File: config.mk
export PLATFORM = asap7
export DESIGN_NAME = shift_sequencer
export DESIGN_NICKNAME = d
export VERILOG_FILES = /design/src/rtl/shift_pkg.sv /design/src/rtl/shift_sequencer.sv
export SDC_FILE = /design/constraint.sdc
export NUM_CORES = 1
export LEC_CHECK = 0
export BUFFER_PORTS_ARGS = -buffer_cell BUFx4_ASAP7_75t_R
export CAP_MARGIN = 20
export CORE_UTILIZATION = 60
export CORNER = BC
export CTS_BUF_LIST = BUFx8_ASAP7_75t_R
export CTS_CLUSTER_SIZE = 24
export DETAILED_ROUTE_END_ITERATION = 7
export GPL_TIMING_DRIVEN = 0
export PLACE_DENSITY = 0.88
export SLEW_MARGIN = 20
export SYNTH_ARGS = -nofsm -noshare
export SYNTH_HDL_FRONTEND = slang
export SYNTH_SLANG_ARGS = --single-unit
File: constraint.sdc
# times in ps, capacitances in fF
create_clock -name clock -period 415 [get_ports clock]
set_input_delay 124.5 -clock clock [delete_from_list [all_inputs] [get_ports clock]]
set_output_delay 124.5 -clock clock [all_outputs]
set_load 10 [all_outputs]
File: src/rtl/shift_pkg.sv
// ----------------------------------------------------------------------------
// shift_pkg
// Definitions shared by the shift sequencer and the 8-bit mode-controlled
// shift register it drives.
//   - MODE_*  : {s1,s0} encodings understood by the shift register.
//   - ST_*    : sequencer FSM state encoding.
// ----------------------------------------------------------------------------
package shift_pkg;

   // Shift register mode select {s1,s0}
   localparam logic [1:0] MODE_LOAD = 2'b00;
   localparam logic [1:0] MODE_SHR  = 2'b01;
   localparam logic [1:0] MODE_SHL  = 2'b10;
   localparam logic [1:0] MODE_HOLD = 2'b11;

   // Sequencer FSM states
   localparam logic [1:0] ST_IDLE  = 2'b00;
   localparam logic [1:0] ST_LOAD  = 2'b01;
   localparam logic [1:0] ST_SHIFT = 2'b10;
   localparam logic [1:0] ST_DONE  = 2'b11;

endpackage : shift_pkg

File: src/rtl/shift_sequencer.sv
// ----------------------------------------------------------------------------
// shift_sequencer
// Command stage for the 8-bit mode-controlled shift register. One command
// (data, direction, count, fill) is accepted over valid/ready; the sequencer
// then drives one load cycle, count shift cycles and a one-cycle done pulse.
// A shadow copy of the register tracks what the register must hold, so the
// expected final word is reported without reading the register back.
//
// Ports:
//   clock, reset            : clock, asynchronous active-high reset
//   cmd_valid / cmd_ready   : command handshake (ready only in IDLE)
//   cmd_data, cmd_dir,
//   cmd_count, cmd_fill     : command payload (dir 0 = right, 1 = left)
//   sr_in                   : parallel load data to the shift register
//   sr_s1, sr_s0            : shift register mode select
//   sr_enable               : shift register enable
//   sr_left_shift,
//   sr_right_shift          : serial-in lines for left / right shifts
//   busy                    : high in LOAD, SHIFT and DONE
//   done                    : one-cycle pulse in DONE
//   exp_out                 : shadow register value (expected register word)
// ----------------------------------------------------------------------------
module shift_sequencer
   import shift_pkg::*;
#(
   parameter int WIDTH = 8,
   parameter int CNT_W = 4
) (
   input  logic             clock,
   input  logic             reset,
   input  logic             cmd_valid,
   output logic             cmd_ready,
   input  logic [WIDTH-1:0] cmd_data,
   input  logic             cmd_dir,
   input  logic [CNT_W-1:0] cmd_count,
   input  logic             cmd_fill,
   output logic [WIDTH-1:0] sr_in,
   output logic             sr_s1,
   output logic             sr_s0,
   output logic             sr_enable,
   output logic             sr_left_shift,
   output logic             sr_right_shift,
   output logic             busy,
   output logic             done,
   output logic [WIDTH-1:0] exp_out
);

   localparam logic [CNT_W-1:0] CNT_ZERO = {CNT_W{1'b0}};
   localparam logic [CNT_W-1:0] CNT_ONE  = {{(CNT_W-1){1'b0}}, 1'b1};
   localparam logic [WIDTH-1:0] WORD_ZERO = {WIDTH{1'b0}};

   // One shift step of the register: right inserts fill at the MSB,
   // left inserts fill at the LSB.
   function automatic logic [WIDTH-1:0] shift_word(
      input logic [WIDTH-1:0] word,
      input logic             dir,
      input logic             fill
   );
      logic [WIDTH-1:0] result;
      if (dir) begin
         result = {word[WIDTH-2:0], fill};
      end else begin
         result = {fill, word[WIDTH-1:1]};
      end
      return result;
   endfunction

   // FSM and command latches
   logic [1:0]       state_r;
   logic [1:0]       state_next_s;
   logic             accept_s;
   logic [WIDTH-1:0] data_r;
   logic             dir_r;
   logic             fill_r;
   logic [CNT_W-1:0] cnt_r;
   logic [WIDTH-1:0] shadow_r;

   // Registered outputs and their next values
   logic [WIDTH-1:0] sr_in_r;
   logic [1:0]       mode_r;
   logic             enable_r;
   logic             left_r;
   logic             right_r;
   logic             busy_r;
   logic             done_r;
   logic [1:0]       mode_next_s;
   logic             enable_next_s;
   logic             left_next_s;
   logic             right_next_s;
   logic             busy_next_s;
   logic             done_next_s;

   assign cmd_ready = (state_r == ST_IDLE) && !reset;
   assign accept_s  = cmd_valid && cmd_ready;

   // Next-state logic. The down-counter holds the number of shifts still to
   // perform, so SHIFT ends on the cycle where it reads one.
   always_comb begin
      state_next_s = state_r;
      case (state_r)
         ST_IDLE: begin
            if (accept_s) begin
               state_next_s = ST_LOAD;
            end else begin
               state_next_s = ST_IDLE;
            end
         end
         ST_LOAD: begin
            if (cnt_r != CNT_ZERO) begin
               state_next_s = ST_SHIFT;
            end else begin
               state_next_s = ST_DONE;
            end
         end
         ST_SHIFT: begin
            if (cnt_r == CNT_ONE) begin
               state_next_s = ST_DONE;
            end else begin
               state_next_s = ST_SHIFT;
            end
         end
         ST_DONE: begin
            state_next_s = ST_IDLE;
         end
         default: begin
            state_next_s = ST_IDLE;
         end
      endcase
   end

   // Output decode from the next state, so the registered outputs line up
   // with the state the FSM is in during the same cycle.
   always_comb begin
      mode_next_s   = MODE_HOLD;
      enable_next_s = 1'b0;
      left_next_s   = 1'b0;
      right_next_s  = 1'b0;
      done_next_s   = 1'b0;
      busy_next_s   = (state_next_s != ST_IDLE);
      case (state_next_s)
         ST_IDLE: begin
            mode_next_s   = MODE_HOLD;
            enable_next_s = 1'b0;
         end
         ST_LOAD: begin
            mode_next_s   = MODE_LOAD;
            enable_next_s = 1'b1;
         end
         ST_SHIFT: begin
            // dir_r/fill_r are already latched: SHIFT is only entered from
            // LOAD or SHIFT, never straight from IDLE.
            enable_next_s = 1'b1;
            if (dir_r) begin
               mode_next_s = MODE_SHL;
               left_next_s = fill_r;
            end else begin
               mode_next_s  = MODE_SHR;
               right_next_s = fill_r;
            end
         end
         ST_DONE: begin
            mode_next_s = MODE_HOLD;
            done_next_s = 1'b1;
         end
         default: begin
            mode_next_s   = MODE_HOLD;
            enable_next_s = 1'b0;
         end
      endcase
   end

   // State register, command latches and down-counter
   always_ff @(posedge clock or posedge reset) begin
      if (reset) begin
         state_r <= ST_IDLE;
         data_r  <= WORD_ZERO;
         dir_r   <= 1'b0;
         fill_r  <= 1'b0;
         cnt_r   <= CNT_ZERO;
      end else begin
         state_r <= state_next_s;
         case (state_r)
            ST_IDLE: begin
               if (accept_s) begin
                  data_r <= cmd_data;
                  dir_r  <= cmd_dir;
                  fill_r <= cmd_fill;
                  cnt_r  <= cmd_count;
               end
            end
            ST_SHIFT: begin
               cnt_r <= cnt_r - CNT_ONE;
            end
            default: begin
               cnt_r <= cnt_r;
            end
         endcase
      end
   end

   // Shadow register: mirrors what the shift register holds after each edge
   always_ff @(posedge clock or posedge reset) begin
      if (reset) begin
         shadow_r <= WORD_ZERO;
      end else begin
         case (state_r)
            ST_LOAD:  shadow_r <= data_r;
            ST_SHIFT: shadow_r <= shift_word(shadow_r, dir_r, fill_r);
            default:  shadow_r <= shadow_r;
         endcase
      end
   end

   // Registered shift register controls, status and parallel data
   always_ff @(posedge clock or posedge reset) begin
      if (reset) begin
         sr_in_r  <= WORD_ZERO;
         mode_r   <= MODE_HOLD;
         enable_r <= 1'b0;
         left_r   <= 1'b0;
         right_r  <= 1'b0;
         busy_r   <= 1'b0;
         done_r   <= 1'b0;
      end else begin
         // sr_in keeps the last loaded word until the next accepted command
         if (accept_s) begin
            sr_in_r <= cmd_data;
         end
         mode_r   <= mode_next_s;
         enable_r <= enable_next_s;
         left_r   <= left_next_s;
         right_r  <= right_next_s;
         busy_r   <= busy_next_s;
         done_r   <= done_next_s;
      end
   end

   assign sr_in          = sr_in_r;
   assign sr_s1          = mode_r[1];
   assign sr_s0          = mode_r[0];
   assign sr_enable      = enable_r;
   assign sr_left_shift  = left_r;
   assign sr_right_shift = right_r;
   assign busy           = busy_r;
   assign done           = done_r;
   assign exp_out        = shadow_r;

endmodule : shift_sequencer

**Word level (Yosys, flattened, before mapping)**

Cells that the tools add are included.

- Add/subtract/negate cells: 1
- Multiply operators: 0
- Divide/modulo/power cells: 0
- Order comparisons: 0
- Equality and inequality tests: 8
- Shift operators: 0
- Mux-type cells: 16
- Bitwise gates (word level): 0
- Reductions and logical operators: 13

Operators by type and width:

| kind | count |
|---|---|
| $pmux 8 s2 | 1 |
| $mux 1 | 9 |
| $eq 2x2->1 const B | 4 |
| $mux 8 | 1 |
| $pmux 2 s4 | 1 |
| $pmux 4 s2 | 1 |
| $pmux 2 s3 | 1 |
| $reduce_bool 2->1 | 3 |
| $eq 2x1->1 const B | 2 |
| $eq 4x1->1 const B | 1 |
| $logic_not 2->1 | 2 |
| $mux 4 | 1 |
| $reduce_and 2->1 | 2 |
| $reduce_bool 4->1 | 1 |
| $reduce_or 2->1 | 2 |
| $sub 4x1->4 const B | 1 |
| $logic_and 1x1->1 | 2 |
| $mux 2 | 1 |
| $ne 2x2->1 const B | 1 |
| $logic_not 1->1 | 1 |

- Flip-flop bits (word level): 39
- Latch bits: 0
- Bits in writable memories: 0
- Memory bits (read-only): 0
- Input bits: 17
- Output and inout port bits: 24
- Word-level logic and storage cells: 51
- Memories: 0

**Longest topological paths before layout**

Gate-level depths: netlist of run 1.

- Depth after elaboration: 8
- Depth in mapped cells: 6
- Mapped depth without buffers: 4

**Worst setup path before layout of run 1**

OpenSTA, ideal clock, no wires.

- Path type: input to output
- Start point: input port reset
- End point: output port cmd_ready
- Data arrival time: 253.0 ps
- Required time: 290.5 ps
- Path slack: 37.5 ps
- Stages: 2
- Path buffers: 0
- Cell sequence: INVx1 > AND3x1

- Word-level cells in the longest chain between the ends: 2

RTL lines:

| item | line | RTL |
|---|---|---|
| start, declared | shift_sequencer.sv:30 | `input logic reset,` |
| $logic_not 1->1 (no source line) | - |  |
| $logic_and 1x1->1 | shift_sequencer.sv:93 | `assign cmd_ready = (state_r == ST_IDLE) && !reset;` |
| end, declared | shift_sequencer.sv:32 | `output logic cmd_ready,` |

Every way passes these cells.

**Worst setup path after layout of run 1**

Same ends and word-level chain as after synthesis.

==> flow_metrics.py, run 1 <==
metrics = {
    "layout": {
        "nNetsFinal": 255,
        "final_layout_size_suffix_gt1_share_pct": 40.6,
        "most_frequent_standard_cell_in_the_layout_excluding_fill_and_tap_cells": "BUFx4_ASAP7_75t_R",
        "final_cell_mix": "BUFx4_ASAP7_75t_R, INVx1_ASAP7_75t_R, DFFASRHQNx1_ASAP7_75t_R, TIEHIx1_ASAP7_75t_R, OA21x2_ASAP7_75t_R",
        "fin_cells": 283,
        "insertedDiodeCount": 0,
        "syn2layout_area_growth_pct": 33.4,
    },
    "power_and_ir_drop": {
        "leakage_component_of_the_power_nw": 16.6,
        "ir_worst_vdd_v": 0.00704,
        "power_frac_seq_pct": 26.7,
        "intPower_w": 0.000475,
        "share_of_total_power_in_combinational_logic_pct": 60.5,
        "netSwitchingPower_w": 0.000376,
        "power_switching_share_pct": 44.2,
        "clkPwrFrac_pct": 12.8,
        "total_power_per_unit_cell_area_nw_per_um2": 27100,
    },
    "grt": {
        "gr_usage_total_pct": 9.09,
        "first_global_vias": 1684,
        "grt.overflow.total": 0,
        "grt_first_pass_wirelength_um": 754,
        "grt_max_degree": 35,
    },
    "synthesis": {
        "synth.cell_area_sq_um": 23.5,
        "synth.avg_cell_area_sq_um": 0.146,
        "synth_largest_area_cell": "DFFASRHQNx1_ASAP7_75t_R",
        "synth_cell_type_count": 35,
        "yosys-top-cells-area": "DFFASRHQNx1_ASAP7_75t_R, INVx1_ASAP7_75t_R, OA21x2_ASAP7_75t_R",
        "synth_ff_type": "DFFASRHQNx1_ASAP7_75t_R",
        "sequential_cell_area_fraction_in_the_yosys_report_pct": 50.0,
        "netlist.area_leader.share_pct": 50.0,
        "postSynth.asyncResetShare_pct": 100,
        "yosys_warnings": 1,
        "synth.ff_latch_count": 31,
        "netlist_instances": 161,
    },
    "worst_hold_path": {
        "hold-path-cell-count": 1,
        "holdCritStartpoint": "cnt_r[3]",
        "worstHoldPathType": "reg -> reg",
    },
    "place": {
        "place_hpwl_um": 338,
        "placed_cells_incl_taps": 275,
        "globalplace.congestion": 0.523,
        "buffer_ports.inserted": 40,
    },
    "floorplanning": {
        "std_cell_rows": 22,
        "die_height_um": 8.26,
        "boundaryPins": 41,
        "design.die.area_sq_um": 68.2,
        "initial_core_utilization_pct": 63.8,
        "die_width_um": 8.26,
        "floorplan.core_area_sq_um": 36.9,
    },
    "worst_setup_path": {
        "crit_path_max_fanout": 34,
        "required_ps": 291,
        "timing.rr.start": "state_r[0]",
        "timing.critical_path.to_type": "primary output",
        "worstSetupStartpointType": "primary input",
        "crit_arrival_ps": 283,
        "worstSetupPathType": "in -> out",
        "critical_path.startpoint": "reset",
        "reg2regPathDepth": 5,
    },
    "sta": {
        "layout_worst_path_cycle_share_pct": 98.2,
        "fin_crit_ps": 407,
        "setup_violations": 0,
        "finClkSkew_ps": 1.67,
        "worst_hold_slack_ps": 42.5,
        "relSlewSlack_pct": 36.5,
        "totalNegativeSetupSlack_ps": 0,
        "max_clock_freq_mhz": 2450,
        "finalHoldViolations": 0,
        "rsz0062_at_grt": "false",
        "timing_worst_slew_pin_value_ps": 203,
        "final-max-slew-violation-count": 0,
    },
    "clock_tree": {
        "cts_root_buf": "BUFx8_ASAP7_75t_R",
        "clock_sink_count": 31,
        "cts_resized": 0,
        "clk_pin_slew_worst_paths_ps": 11,
        "ctsHtreeMaxLevel": 2,
        "numCtsBuffers": 5,
        "cts.repair_timing.setup_buffer_count": 0,
        "cts_max_path_buffers": 2,
        "holdBufCountCts": 0,
        "tritoncts": "done",
        "clock_latency_ps": 36,
    },
    "detailed_routing": {
        "drt_pass1_iterations": 4,
        "post-route-drc-count": 0,
        "avgRoutedWirePerCell_um": 1.62,
        "drtAntennaViolNets": 0,
        "drt_wl_total_um": 458,
        "dr_total_vias": 1725,
        "drt-initial-drc-count": 44,
        "route.detailed.vias_per_inst": 6.10,
    },
    "job": {
        "max-cap-violations": 0,
    },
    "status": {
        "outcome": "finished, final reports clean",
    },
}
-- worst paths after layout --
path / endpoint / slack (ps)
min: cnt_r[3] / 42
max: cmd_ready / 8
max in group asynchronous: mode_r[0] / 197
min in group asynchronous: exp_out[5] / 148
min reg2reg: cnt_r[3] / 42
max reg2reg: dir_r / 236
-- layout make-up --
type,count,area (sq um)
flip-flops and latches,31,11.8
inverters,36,1.66
clock buffers,6,1.05
multi-input cells,85,9.03
plain buffers,8,1.04
tie cells,31,1.36
repair buffers,40,4.08
fillers,174,5.51
well taps,44,1.28
clock inverters,2,0.131
-- worst max-delay path: stages --
cell and delay (ps):
BUFx4_ASAP7_75t_R 17, INVx1_ASAP7_75t_R 86, AND3x1_ASAP7_75t_R 28, BUFx4_ASAP7_75t_R 26
-- per-stage QoR --
stage	util, %	area [sq um]	setup slack, ps	power (W)
6_report	85.1	31.4	7.53	0.000850
3_5_place_dp	81.9	30.2	5.79	0.000741
2_1_floorplan	-	24.8	37.5	0.000635
3_3_place_gp	81.9	30.2	7.37	0.000736
5_1_grt	85.1	31.4	0.602	0.000871
4_1_cts	85.1	31.4	5.56	0.000851
-- sequential cells by signal (all words and copies together) (netlist names) --
| name | flops |
|---|---|
| sr_right_shift | 1 |
| sr_in | 8 |
| sr_left_shift | 1 |
| done | 1 |
| mode_r | 2 |
| exp_out | 8 |
| dir_r | 1 |
| sr_enable | 1 |
| busy | 1 |
| state_r | 2 |
| cnt_r | 4 |
| fill_r | 1 |
-- cell families after synthesis --
| family | count (synthesis) | share of synthesized area (%) |
|---|---|---|
| other | 1 | 0.186 |
| AO/OA/AOI/OAI | 42 | 20.6 |
| AND/OR/NAND/NOR | 42 | 17.0 |
| XOR/XNOR | 1 | 0.682 |
| buffers and inverters | 44 | 11.5 |
| flip-flops | 31 | 50.0 |
-- synthesized netlist by cell type, types with 2 or more instances --
library cell              n
AO221x1_ASAP7_75t_R       4
OA22x2_ASAP7_75t_R        2
OA211x2_ASAP7_75t_R       6
AO21x1_ASAP7_75t_R        6
BUFx3_ASAP7_75t_R         3
INVx2_ASAP7_75t_R         2
AO32x1_ASAP7_75t_R        2
DFFASRHQNx1_ASAP7_75t_R  31
AND2x4_ASAP7_75t_R        2
AND3x1_ASAP7_75t_R        6
AND2x2_ASAP7_75t_R        2
OR2x2_ASAP7_75t_R         9
OAI21x1_ASAP7_75t_R       3
AOI21x1_ASAP7_75t_R       2
BUFx6f_ASAP7_75t_R        3
NAND2x1_ASAP7_75t_R      12
OA21x2_ASAP7_75t_R       13
INVx1_ASAP7_75t_R        33
OR3x1_ASAP7_75t_R         4
-- power groups by stage --
stage	logic [W]	clock network (W)	registers, W
after global routing	0.000529	0.000113	0.000229
after floorplan	0.000410	0	0.000225
after global placement	0.000508	0	0.000228
after detailed placement	0.000512	0	0.000229
after CTS	0.000515	0.000109	0.000227
final	0.000515	0.000109	0.000227
-- per-layer routing --
layer	vias to the layer above	track usage (%)	wire, um
M4	24	4.61	59
M2	924	17.9	145
M6	0	0	0
M5	0	3.87	21
M3	130	18.4	231
M7	-	0	0
M1	647	-	-
No activity file was read; power rests on OpenSTA's default activity.
==> run 2: changes to the inputs <==
--- a/config.mk
+++ b/config.mk
@@ -5,6 +5,7 @@
 export SDC_FILE = /design/constraint.sdc
 export NUM_CORES = 1
 export LEC_CHECK = 0
+export ABC_AREA = 1
 export BUFFER_PORTS_ARGS = -buffer_cell BUFx4_ASAP7_75t_R
 export CAP_MARGIN = 20
 export CORE_UTILIZATION = 60
==> flow_metrics.py, run 2 <==
metrics = {
    "clock_tree": {
        "cts_resized": 0,
        "cts.repair_timing.setup_buffer_count": 0,
        "cts_root_buf": "BUFx8_ASAP7_75t_R",
        "numCtsBuffers": 5,
        "holdBufCountCts": 0,
        "clock_sink_count": 31,
        "clk_pin_slew_worst_paths_ps": 11,
        "tritoncts": "done",
        "ctsHtreeMaxLevel": 2,
        "cts_max_path_buffers": 2,
        "clock_latency_ps": 35,
    },
    "synthesis": {
        "yosys-top-cells-area": "DFFASRHQNx1_ASAP7_75t_R, AO21x1_ASAP7_75t_R, NOR2x1_ASAP7_75t_R",
        "postSynth.asyncResetShare_pct": 100,
        "synth.cell_area_sq_um": 23.6,
        "netlist.area_leader.share_pct": 49.8,
        "netlist_instances": 169,
        "synth_largest_area_cell": "DFFASRHQNx1_ASAP7_75t_R",
        "yosys_warnings": 1,
        "synth_top_cells_by_count": "INVx1_ASAP7_75t_R, AO21x1_ASAP7_75t_R, DFFASRHQNx1_ASAP7_75t_R, NOR2x1_ASAP7_75t_R, NAND2x1_ASAP7_75t_R",
        "synth.avg_cell_area_sq_um": 0.140,
        "synth_ff_type": "DFFASRHQNx1_ASAP7_75t_R",
        "yosys.cell_count.top_type": "INVx1_ASAP7_75t_R",
        "synth.ff_latch_count": 31,
        "synth_cell_type_count": 26,
        "sequential_cell_area_fraction_in_the_yosys_report_pct": 49.8,
    },
    "worst_setup_path": {
        "crit_arrival_ps": 228,
        "worstSetupPathType": "in -> out",
        "crit_path_max_fanout": 33,
        "timing.critical_path.to_type": "primary output",
        "worstSetupStartpointType": "primary input",
        "required_ps": 291,
    },
    "layout": {
        "nNetsFinal": 263,
        "num-fill-cells": 160,
        "most_frequent_standard_cell_in_the_layout_excluding_fill_and_tap_cells": "BUFx4_ASAP7_75t_R",
        "final_core_util_pct": 85.3,
        "final_layout_size_suffix_gt1_share_pct": 27.9,
        "final_cell_mix": "BUFx4_ASAP7_75t_R, INVx1_ASAP7_75t_R, AO21x1_ASAP7_75t_R, DFFASRHQNx1_ASAP7_75t_R, TIEHIx1_ASAP7_75t_R",
        "fin_area_sq_um": 31.5,
        "insertedDiodeCount": 0,
        "syn2layout_area_growth_pct": 33.3,
    },
    "floorplanning": {
        "die_width_um": 8.27,
        "design.die.area_sq_um": 68.5,
        "std_cell_rows": 22,
        "boundaryPins": 41,
        "floorplan.core_area_sq_um": 36.9,
        "die_height_um": 8.27,
        "initial_core_utilization_pct": 64.0,
    },
    "sta": {
        "timing_worst_slew_pin_value_ps": 74.3,
        "finClkSkew_ps": 1.55,
        "max_clock_freq_mhz": 2840,
        "finalHoldViolations": 0,
        "timing.final.ws_setup_ps": 62.3,
        "totalNegativeSetupSlack_ps": 0,
        "fin_crit_ps": 353,
        "relSlewSlack_pct": 76.8,
        "setup_violations": 0,
        "layout_worst_path_cycle_share_pct": 85.0,
        "final-max-slew-violation-count": 0,
        "rsz0062_at_grt": "false",
    },
    "status": {
        "outcome": "finished, final reports clean",
    },
    "place": {
        "buffer_ports.inserted": 40,
        "pre_cts_ws_ps": 62.4,
        "postPlaceCellArea_sq_um": 30.3,
        "globalplace.congestion": 0.515,
        "place_hpwl_um": 340,
    },
    "worst_hold_path": {
        "worstHoldPathType": "reg -> reg",
    },
    "power_and_ir_drop": {
        "total_power_per_unit_cell_area_nw_per_um2": 27900,
        "leakage_component_of_the_power_nw": 14.9,
        "ir_worst_vdd_v": 0.00828,
    },
    "detailed_routing": {
        "drt_wl_total_um": 442,
        "post-route-drc-count": 0,
        "dr_total_vias": 1657,
        "avgRoutedWirePerCell_um": 1.52,
        "route.detailed.vias_per_inst": 5.69,
        "drt_pass1_iterations": 3,
        "drt-initial-drc-count": 19,
        "drtAntennaViolNets": 0,
    },
    "grt": {
        "grt_max_degree": 34,
        "grt.overflow.total": 0,
        "gr_usage_total_pct": 8.52,
        "first_global_vias": 1637,
        "grt_first_pass_wirelength_um": 733,
    },
    "job": {
        "max-cap-violations": 0,
    },
}
run 2: logic make-up after synthesis:
group / share of synthesized area, %
AOI/OAI and AO/OA: 22.3
other: 0.185
buffers and inverters: 9.01
DFF: 49.8
and+or+nand+nor: 18.8
run 2: final timing paths:
check                      startpoint  cells after the start        end  slack [ps]
hold / removal               cnt_r[2]                      1   cnt_r[2]          49
hold reg to reg              cnt_r[2]                      1   cnt_r[2]          49
min in group asynchronous       reset                      2       done         109
max in group asynchronous       reset                      2  mode_r[1]         273
setup / recovery                reset                      4  cmd_ready          62
setup reg to reg           state_r[0]                      5   sr_in[6]         235
run 2: worst max-delay path: stages:
cell,delay [ps]
BUFx4_ASAP7_75t_R,17
INVx3_ASAP7_75t_R,30
AND3x1_ASAP7_75t_R,27
BUFx4_ASAP7_75t_R,25
run 2: area by class of cell:
cell class / instances / area [sq um] / area share (%)
sequential: 31 / 11.8 / 37.3
multi-input combinational: 96 / 9.70 / 30.8
timing repair buffer: 40 / 4.08 / 13.0
inverter: 37 / 1.74 / 5.51
tie: 31 / 1.36 / 4.31
tap: 44 / 1.28 / 4.08
clock buffer: 6 / 1.05 / 3.33
buffer: 4 / 0.394 / 1.25
clock inverter: 2 / 0.131 / 0.417
run 2: through the flow:
step                std cells  hold slack, ps  total power (W)
detailed placement        283            48.6         0.000771
floorplan                 199            45.3         0.000661
global route              291            50.5         0.000903
finish                    291            49.0         0.000879
CTS                       291            49.0         0.000880
global placement          283            46.6         0.000763
run 2: where the power goes:
group / internal, W / switching [W]
sequential: 0.000190 / 0.0000506
clock: 0.0000671 / 0.0000413
combinational: 0.000200 / 0.000330
run 2: layer usage:
layer / vias up / track usage (%) / wire [um] / share of wire (%)
M1: 655 / - / - / -
M2: 878 / 16.8 / 146 / 33
M3: 99 / 17.8 / 241 / 55
M4: 25 / 3.93 / 37 / 8.4
M5: 0 / 3.09 / 16 / 3.6
M6: 0 / 0 / 0 / 0
M7: - / 0 / 0 / 0
